===== src/rtl/prio_encoder_stream.sv =====
// Streaming priority encoder: captures an N-bit request vector and emits each set index, one per beat.
// Define PRIO_LSB_FIRST_EN for lowest-bit-first order; the default is highest-bit-first.
module prio_encoder_stream #(
   parameter int N = 8,
   localparam int W = $clog2(N)
) (
   input  logic         clk,
   input  logic         rst_n,
   input  logic         in_valid,
   output logic         in_ready,
   input  logic [N-1:0] in_vec,
   output logic         out_valid,
   input  logic         out_ready,
   output logic [W-1:0] out_idx,
   output logic         out_last,
   output logic [W-1:0] out_seq,
   output logic         busy
);

   typedef enum logic {IDLE, EMIT} state_t;

   state_t         state;
   logic [N-1:0]   pend;
   logic [W-1:0]   seq;
   logic [W-1:0]   pidx;
   logic           one_hot;

   // In IDLE pend is always zero, so the encoder naturally yields 0 there.
   always_comb begin
      pidx = '0;
`ifdef PRIO_LSB_FIRST_EN
      for (int i = N - 1; i >= 0; i--)
         if (pend[i]) pidx = W'(i);
`else
      for (int i = 0; i < N; i++)
         if (pend[i]) pidx = W'(i);
`endif
   end

   assign one_hot   = (pend != '0) && ((pend & (pend - N'(1))) == '0);

   assign in_ready  = (state == IDLE);
   assign busy      = (state == EMIT);
   assign out_valid = (state == EMIT);
   assign out_idx   = pidx;
   assign out_last  = (state == EMIT) && one_hot;
   assign out_seq   = seq;

   always_ff @(posedge clk or negedge rst_n) begin
      if (!rst_n) begin
         state <= IDLE;
         pend  <= '0;
         seq   <= '0;
      end else begin
         case (state)
            IDLE: begin
               if (in_valid && in_vec != '0) begin
                  pend  <= in_vec;
                  seq   <= '0;
                  state <= EMIT;
               end
            end
            EMIT: begin
               if (out_ready) begin
                  pend[pidx] <= 1'b0;
                  if (one_hot) begin
                     seq   <= '0;
                     state <= IDLE;
                  end else begin
                     seq <= seq + W'(1);
                  end
               end
            end
            default: state <= IDLE;
         endcase
      end
   end

endmodule


===== config.mk =====
export PLATFORM = asap7
export DESIGN_NAME = prio_encoder_stream
export DESIGN_NICKNAME = d
export VERILOG_FILES = /design/src/rtl/prio_encoder_stream.sv
export SDC_FILE = /design/constraint.sdc
export NUM_CORES = 1
export LEC_CHECK = 0
export ABC_AREA = 0
export BUFFER_PORTS_ARGS = -buffer_cell BUFx2_ASAP7_75t_R
export CORE_UTILIZATION = 45
export CORNER = TC
export CTS_BUF_LIST = BUFx16f_ASAP7_75t_R
export DETAILED_ROUTE_END_ITERATION = 8
export PLACE_DENSITY = 0.74
export SYNTH_ARGS = -nofsm -noshare
export SYNTH_HDL_FRONTEND = slang
export SYNTH_SLANG_ARGS = --single-unit

===== constraint.sdc =====
# times in ps, capacitances in fF
create_clock -name clk -period 745 [get_ports clk]
set_input_delay 111.75 -clock clk [delete_from_list [all_inputs] [get_ports clk]]
set_output_delay 111.75 -clock clk [all_outputs]
set_load 0.5 [all_outputs]

==> impl_metrics.ini, run 1 <==
[worst_setup_path]
worst_ep_required_time_ps = 633
crit_type = flip-flop to output pin
path_max_fanout = 8
cp_data_arrival_time_ps = 285
critPathCaptureType = output pin
start_kind = flip-flop

[synthesis]
yosysWarnings = 1
ys_top_cells_by_area = DFFASRHQNx1 38%, AO21x1 8.7%, OAI21x1 4.9%, INVx1 4.7%, AO22x2 3.6%
syn_inst = 90
synth-seq-cells = 12
synth_top_area_share_pct = 37.91
synth_area_per_cell_um2 = 0.1333
syn-cell-area_um2 = 12.00
yosysUniqueCellTypes = 27
yosysTopAreaCell = DFFASRHQNx1
ys_seq_area_share_pct = 37.91

[sta]
finalSetupViolations = 0
clock_skew_ps = 0.8446
fin_setup_tns_ps = 0
timing.hold.ws_ps = 65.40
worst_pin_slew_ps = 110.8
rsz0062_at_grt = false
relSlewSlack_pct = 65.39
max_freq_mhz = 2522
layout_min_cycle_time_ps = 396.5
maxSlewViolCount = 0
layout_setup_ws_ps = 348.5
final.period_utilization_pct = 53.22
hold_violations = 0

[routing]
first_iter_violations = 16
drtPass1Iterations = 3
ant_nets = 0
remaining_drc_errors = 0
viasPerCell = 5.916
wl_per_cell_um = 1.458
routed-via-count = 917
wirelength_um = 226

[global_route]
grt-ovfl-total = 0
track_usage_pct = 5.930
grt_pass1_wl_um = 379
grt_max_degree = 14
grt_pass1_vias = 907

[clocking]
cts_inserted_buffers = 3
htree_levels = 1
cts_setup_buffers = 0
ctsHoldBuffers = 0
clk_latency_ps = 35
root_buffer = BUFx16f
clock_sinks = 12
cts_resized = 0
cts_tree = built
clk_path_buf_depth = 2
clkSlewWorstSetupHoldPaths_ps = 8

[die]
rows = 18
die_y_um = 7.163
coreArea_um2 = 24.93
die_area_um2 = 51.31
initial_core_util_pct = 48.13
fp.dieW_um = 7.163
ios = 22

[cells_and_area]
final_common_cell = BUFx2
n_antenna_cell = 0
area_delta_synth_final_pct = 27.10
nets = 133
final_core_util_pct = 61.17
drive_gt1_share_pct = 35.29
final_cell_mix = 21 x BUFx2, 13 x INVx1, 12 x AO21x1, 12 x DFFASRHQNx1, 12 x TIEHIx1

[power_and_ir_drop]
power_frac_comb_pct = 50.1
switchingPower_mw = 0.06092
power_frac_seq_pct = 28.2
totalPowerFinal_mw = 0.1640
cellPowerDensity_nw_per_um2 = 10750
power.share.clock_pct = 21.7
ir_worst_vdd_v = 0.004241
p_int_mw = 0.1030
power.leakage_nw = 10.23
netSwitchingFraction_pct = 37.15

[run_status]
status = completed

[flow_run]
cap_violations = 0

[placed_design]
hpwl_um = 184.1
place_ws_ps = 385.8
globalplace.congestion = 0.4814
numPortBuffers = 21

[min_path]
min_path_type = flip-flop to flip-flop
synth_stat cells:
library cell / count
AND2x2: 4
AND3x1: 3
AND4x1: 4
AO21x1: 12
AO21x2: 1
AO22x2: 3
AO32x2: 1
AOI21x1: 3
BUFx12f: 1
BUFx2: 3
BUFx6f: 2
DFFASRHQNx1: 12
INVx1: 13
INVx2: 1
MAJx2: 1
NAND2x1: 3
NAND3x1: 1
NOR2x1: 2
OA211x2: 2
OA21x2: 3
OA22x2: 1
OAI21x1: 5
OAI22x1: 3
OR2x2: 1
OR3x1: 1
OR4x1: 3
TIEHIx1: 1
cell families (layout without fill, tap and decap cells):
| logic type | count (synthesis) | after routing | synth area share (%) |
|---|---|---|---|
| other cells | 1 | 12 | 0.3645 |
| compound gates | 34 | 34 | 31.47 |
| fa+ha+maj | 1 | 1 | 1.094 |
| flops | 12 | 12 | 37.91 |
| buf+inv | 20 | 38 | 11.66 |
| simple gates | 22 | 22 | 17.50 |
critical path, cell delays in order (launching register included):
cell	delay [ps]
DFFASRHQNx1	84
AND4x1	50
OA21x2	26
AND4x1	44
AND2x2	27
BUFx2	17
flip-flops by register name (all words and copies together), names as in the netlist:
register and cells:
busy 1, out_seq 3, pend 8
routing by layer:
layer / wire [um] / share of wire, % / vias up / track usage (%)
M7: 0 / 0 / - / 0
M3: 106 / 47 / 69 / 11.70
M5: 14 / 6.2 / 0 / 3.381
M4: 28 / 12 / 15 / 2.481
M6: 0 / 0 / 0 / 0
M2: 77 / 34 / 473 / 11.65
M1: - / - / 360 / -
power by group through the flow:
stage / sequential, mW / clock, mW / combinational, mW
3_5_place_dp: 0.0463 / 0 / 0.0823
6_report: 0.0463 / 0.0356 / 0.0821
4_1_cts: 0.0462 / 0.0359 / 0.0827
5_1_grt: 0.0473 / 0.0368 / 0.0863
2_1_floorplan: 0.0397 / 0 / 0.0779
3_3_place_gp: 0.0464 / 0 / 0.0815
stage by stage:
step	instances	instance area, um2
after floorplan	101	12.48
after global placement	152	14.29
after detailed placement	152	14.29
after CTS	155	15.25
after global routing	155	15.25
final	155	15.25
worst paths after layout:
kind | endpoint | slack [ps] | cells past startpoint | from
max in group asynchronous | pend[6] | 652 | 1 | rst_n
min in group asynchronous | out_seq[1] | 81 | 1 | rst_n
setup reg to reg | pend[4] | 426 | 4 | busy
hold / removal | out_seq[1] | 65 | 1 | out_seq[1]
setup / recovery | out_last | 349 | 5 | pend[2]
hold reg to reg | out_seq[1] | 65 | 1 | out_seq[1]
layout make-up:
type / instances / area [um2]
fillers: 138 / 9.681
multi-input cells: 57 / 6.007
flip-flops and latches: 12 / 4.549
repair buffers: 21 / 1.531
well taps: 36 / 1.050
clock buffers: 3 / 0.9623
inverters: 14 / 0.6269
tie cells: 12 / 0.5249
No activity file was read; power rests on OpenSTA's default activity.
==> run 2: changes to the inputs <==
--- a/config.mk
+++ b/config.mk
@@ -5,13 +5,13 @@
 export SDC_FILE = /design/constraint.sdc
 export NUM_CORES = 1
 export LEC_CHECK = 0
-export ABC_AREA = 0
+export ABC_AREA = 1
 export BUFFER_PORTS_ARGS = -buffer_cell BUFx2_ASAP7_75t_R
 export CORE_UTILIZATION = 45
 export CORNER = TC
 export CTS_BUF_LIST = BUFx16f_ASAP7_75t_R
 export DETAILED_ROUTE_END_ITERATION = 8
-export PLACE_DENSITY = 0.74
+export PLACE_DENSITY = 0.75
 export SYNTH_ARGS = -nofsm -noshare
 export SYNTH_HDL_FRONTEND = slang
 export SYNTH_SLANG_ARGS = --single-unit
==> constraint.sdc (replaced) <==
# times in ps, capacitances in fF
create_clock -name clk -period 340 [get_ports clk]
set_input_delay 51 -clock clk [delete_from_list [all_inputs] [get_ports clk]]
set_output_delay 51 -clock clk [all_outputs]
set_load 0.5 [all_outputs]
==> run 2 against run 1 <==
Compared with the run above:
- synthesized cell count is 24% higher
- clock-buffer cell count stayed put
- die area is 14% higher
- cell count is 18% higher
- combinational power grew to 2.9 times the previous value
- clock skew is 0.31 ps higher
- largest cell class unchanged
==> impl_metrics.ini, run 2 <==
[worst_setup_path]
r2r_setup_slack_ps = 84
crit_type = flip-flop to output pin
r2r-start = pend[2]
cp_data_arrival_time_ps = 253
rr_worst_depth = 7
crit_end = out_last
critPathCaptureType = output pin
worst_ep_required_time_ps = 289
r2r_end = out_seq[0]
path_max_fanout = 5
startpoint = pend[2]
start_kind = flip-flop

[synthesis]
netlist_top_cells_count = 16 x INVx1, 16 x NOR2x1, 15 x OAI21x1
yosysUniqueCellTypes = 26
synth_top_area_share_pct = 31.64
syn_inst = 112
yosysTopAreaCell = DFFASRHQNx1
yosysWarnings = 1
async_flop_share_pct = 100.0
ys_seq_area_share_pct = 31.64
synth_area_per_cell_um2 = 0.1284
synth_ff_type = DFFASRHQNx1
syn-cell-area_um2 = 14.38
synth-seq-cells = 12
ys_top_cells_by_area = DFFASRHQNx1 32%, OAI21x1 12%, NOR2x1 9.7%, AOI21x1 8.1%, NAND2x1 5.5%

[sta]
worst_pin_slew_ps = 71.00
relSlewSlack_pct = 77.81
rsz0062_at_grt = false
hold_violations = 0
final.period_utilization_pct = 89.46
layout_setup_ws_ps = 35.84
clock_skew_ps = 1.155
fin_setup_tns_ps = 0
finalSetupViolations = 0
maxSlewViolCount = 0
max_freq_mhz = 3288
layout_min_cycle_time_ps = 304.2
timing.hold.ws_ps = 19.83

[die]
die_area_um2 = 58.55
coreArea_um2 = 30.33
fp.dieW_um = 7.652
die_y_um = 7.652
ios = 22
initial_core_util_pct = 47.40
rows = 20

[global_route]
track_usage_pct = 5.739
grt_pass1_wl_um = 425
grt_max_degree = 13
grt_pass1_vias = 998
grt-ovfl-total = 0

[placed_design]
numPortBuffers = 21
place_ws_ps = 71.82
hpwl_um = 211.4
globalplace.congestion = 0.4864

[cells_and_area]
largest_register = pend
largest_reg_flops = 8
final_common_cell = BUFx2
nets = 157
drive_gt1_share_pct = 32.87
area_delta_synth_final_pct = 25.86
final_cell_mix = 21 x BUFx2, 16 x INVx1, 16 x NOR2x1
n_antenna_cell = 0

[routing]
remaining_drc_errors = 0
wl_m4_um = 26
viasPerCell = 5.268
routed-via-count = 964
m2_length_um = 90
dr_wl_m3_um = 116
drtPass1Iterations = 2
ant_nets = 0
wl_per_cell_um = 1.333
wirelength_um = 244
first_iter_violations = 13

[power_and_ir_drop]
power.leakage_nw = 12.35
ir_worst_vdd_v = 0.009493
cellPowerDensity_nw_per_um2 = 22860

[clocking]
clk_latency_ps = 35
clk_path_buf_depth = 2
cts_setup_buffers = 0
cts_resized = 0
htree_levels = 1
cts_inserted_buffers = 3
root_buffer = BUFx16f
cts_tree = built
ctsHoldBuffers = 0
clock_sinks = 12
clkSlewWorstSetupHoldPaths_ps = 8

[min_path]
min_path_type = input pin to asynchronous set/reset pin

[run_status]
status = completed

[flow_run]
cap_violations = 0
-- run 2: cell count changes in the layout (fill, tap and decap cells not counted), sizes merged, moves of 4 or more --
cell	before	now
NOR2	2	21
AO21	13	1
NAND2	3	13
OAI21	5	15
AOI21	3	10
INV	14	20
AND4	4	0
-- run 2: critical path, stage by stage (launching register included) --
cell	delay, ps
DFFASRHQNx1	77
NAND2x2	32
NOR2x1	26
AND2x2	28
NOR2x2	12
AND3x1	25
BUFx2	17
-- run 2: layer usage --
layer / part of all wire (%) / global-route usage, % / up-vias
M7: 0 / 0 / -
M2: 37 / 11.48 / 507
M3: 48 / 11.31 / 49
M5: 4.5 / 2.886 / 0
M1: - / - / 396
M6: 0 / 0 / 0
M4: 11 / 2.544 / 12
-- run 2: worst min path at each step --
stage	slack (ps)	to	start	depth (start not counted)
after global placement	57	out_seq[0]	rst_n	1
after detailed placement	57	busy	rst_n	1
after floorplan	30	busy	rst_n	0
after CTS	21	out_seq[0]	rst_n	1
final	20	out_seq[0]	rst_n	1
after global routing	21	out_seq[0]	rst_n	1
-- run 2: area by class of cell --
type,count,area (um2)
clock buffers,3,0.9623
fillers,170,12.23
inverters,20,1.006
multi-input cells,74,8.267
flip-flops and latches,12,4.549
well taps,40,1.166
tie cells,12,0.5249
repair buffers,22,1.618
-- run 2: power breakdown --
| part | switching, mW | total [mW] | internal [mW] | leakage, nW |
|---|---|---|---|---|
| combinational | 0.135 | 0.236 | 0.100 | 8.85 |
| clock | 0.0183 | 0.0792 | 0.0608 | 1.53 |
| sequential | 0.0333 | 0.0987 | 0.0654 | 1.97 |
| total | 0.187 | 0.414 | 0.227 | 12.4 |
-- run 2: logic make-up after synthesis --
group,synth area share [%]
xor+xnor,3.347
compound gates,24.65
simple gates,29.51
other cells,0.3043
buf+inv,10.55
flops,31.64
-- run 2: metrics by stage --
stage | std cells | cell area [um2] | power (mW) | util (%)
after detailed placement | 180 | 17.13 | 0.3371 | 56.49
after global routing | 183 | 18.09 | 0.4313 | 59.66
final | 183 | 18.09 | 0.4136 | 59.66
after global placement | 180 | 17.13 | 0.3346 | 56.49
after floorplan | 123 | 14.86 | 0.3011 | -
after CTS | 183 | 18.09 | 0.4169 | 59.66
==> run 3: changes to the inputs <==
--- a/config.mk
+++ b/config.mk
@@ -7,11 +7,11 @@
 export LEC_CHECK = 0
 export ABC_AREA = 1
 export BUFFER_PORTS_ARGS = -buffer_cell BUFx2_ASAP7_75t_R
-export CORE_UTILIZATION = 45
+export CORE_UTILIZATION = 50
 export CORNER = TC
 export CTS_BUF_LIST = BUFx16f_ASAP7_75t_R
 export DETAILED_ROUTE_END_ITERATION = 8
-export PLACE_DENSITY = 0.75
+export PLACE_DENSITY = 0.81
 export SYNTH_ARGS = -nofsm -noshare
 export SYNTH_HDL_FRONTEND = slang
 export SYNTH_SLANG_ARGS = --single-unit
==> run 3 against run 2 <==
Compared with the run above:
- first-iteration DRC count unchanged
- non-clock buffer count unchanged
- die area decreased by 7.4%
- clock skew decreased by 0.27 ps
- clock-buffer cell count unchanged
- critical path type unchanged
- register-to-register slack got worse by 2 ps
- critical endpoint unchanged
==> impl_metrics.ini, run 3 (synthesis gave the netlist of run 2 again) <==
[clocking]
cts_inserted_buffers = 3
cts_tree = built
clkSlewWorstSetupHoldPaths_ps = 8
clk_latency_ps = 35
ctsHoldBuffers = 0
htree_levels = 1
clk_path_buf_depth = 2
cts_setup_buffers = 0
root_buffer = BUFx16f
clock_sinks = 12
cts_resized = 0

[placed_design]
numPortBuffers = 21
hpwl_um = 226.1
placed_area_um2 = 17.07
globalplace.congestion = 0.4903

[sta]
layout_min_cycle_time_ps = 306.5
maxSlewViolCount = 0
timing.hold.ws_ps = 20.43
worst_pin_slew_ps = 74.64
max_freq_mhz = 3263
rsz0062_at_grt = false
relSlewSlack_pct = 76.67
clock_skew_ps = 0.8848
hold_violations = 0
finalSetupViolations = 0
fin_setup_tns_ps = 0
final.period_utilization_pct = 90.13

[worst_setup_path]
r2r-start = pend[2]
r2r_setup_slack_ps = 82
worst_ep_required_time_ps = 289
crit_type = flip-flop to output pin
r2r_end = out_seq[0]
path_max_fanout = 5
rr_worst_depth = 7
startpoint = pend[2]
cp_data_arrival_time_ps = 255
critPathCaptureType = output pin
start_kind = flip-flop

[routing]
ant_nets = 0
drtPass1Iterations = 3
routed-via-count = 982
wl_per_cell_um = 1.470
remaining_drc_errors = 0
viasPerCell = 5.425
wirelength_um = 266
first_iter_violations = 13

[die]
initial_core_util_pct = 52.95
die_y_um = 7.362
ios = 22
fp.dieW_um = 7.362
die_area_um2 = 54.20
coreArea_um2 = 27.15
rows = 19

[power_and_ir_drop]
cellPowerDensity_nw_per_um2 = 23090
ir_worst_vdd_v = 0.01061
power.leakage_nw = 12.35

[global_route]
track_usage_pct = 7.060
grt_max_degree = 13
grtUsagem2_pct = 13.30
grt_pass1_vias = 1051
grt-busiest-layer = M3
grt_pass1_wl_um = 461
grt_util_m4_pct = 2.335
grt-ovfl-total = 0
grtUsagem3_pct = 15.94

[run_status]
status = completed

[cells_and_area]
n_antenna_cell = 0
fin_area_um2 = 18.04
area_delta_synth_final_pct = 25.46
largest_reg_flops = 8
drive_gt1_share_pct = 32.87
n_fill_cell = 150
final_common_cell = BUFx2
largest_register = pend
final_cell_mix = 21 x BUFx2, 16 x INVx1, 16 x NOR2x1
nets = 157

[flow_run]
cap_violations = 0

[min_path]
min_path_type = input pin to asynchronous set/reset pin
==> run 3: cell counts in the layout (fill, tap and decap cells not counted) <==
Identical to the previous run, type by type.
==> run 3: critical path, stage by stage (launching register included) <==
cell and delay (ps):
DFFASRHQNx1 78, NAND2x2 32, NOR2x1 26, AND2x2 29
NOR2x2 12, AND3x1 25, BUFx2 18
==> run 3: per-stage QoR <==
| step | power, mW | cells | util [%] | setup slack, ps |
|---|---|---|---|---|
| after global placement | 0.3338 | 178 | 62.89 | 76.26 |
| after global routing | 0.4340 | 181 | 66.43 | 27.57 |
| after floorplan | 0.3011 | 123 | - | 97.79 |
| after CTS | 0.4196 | 181 | 66.43 | 33.16 |
| after detailed placement | 0.3397 | 178 | 62.89 | 70.64 |
| final | 0.4165 | 181 | 66.43 | 33.55 |
==> run 3: how the worst max path moves through the flow <==
stage                           to  slack [ps]
after CTS                 out_last          33
after global routing      out_last          28
final                     out_last          34
after detailed placement  out_last          71
after global placement    out_last          76
after floorplan           out_last          98
==> run 3: routing by layer <==
layer	wire length [um]	share of wire (%)
M2	83	31
M3	152	57
M4	20	7.5
M5	9	3.4
M6	0	0
M7	0	0
==> run 3: final cells by class <==
| type | count | area (um2) | area share (%) |
|---|---|---|---|
| clock buffer | 3 | 0.9623 | 5.335 |
| timing repair buffer | 22 | 1.618 | 8.973 |
| tie | 12 | 0.5249 | 2.910 |
| sequential | 12 | 4.549 | 25.22 |
| tap | 38 | 1.108 | 6.144 |
| multi-input combinational | 74 | 8.267 | 45.84 |
| inverter | 20 | 1.006 | 5.578 |
==> run 3: where the power goes <==
part | switching, mW | leakage, nW | internal (mW)
combinational | 0.137 | 8.85 | 0.101
clock | 0.0182 | 1.53 | 0.0608
sequential | 0.0343 | 1.97 | 0.0654
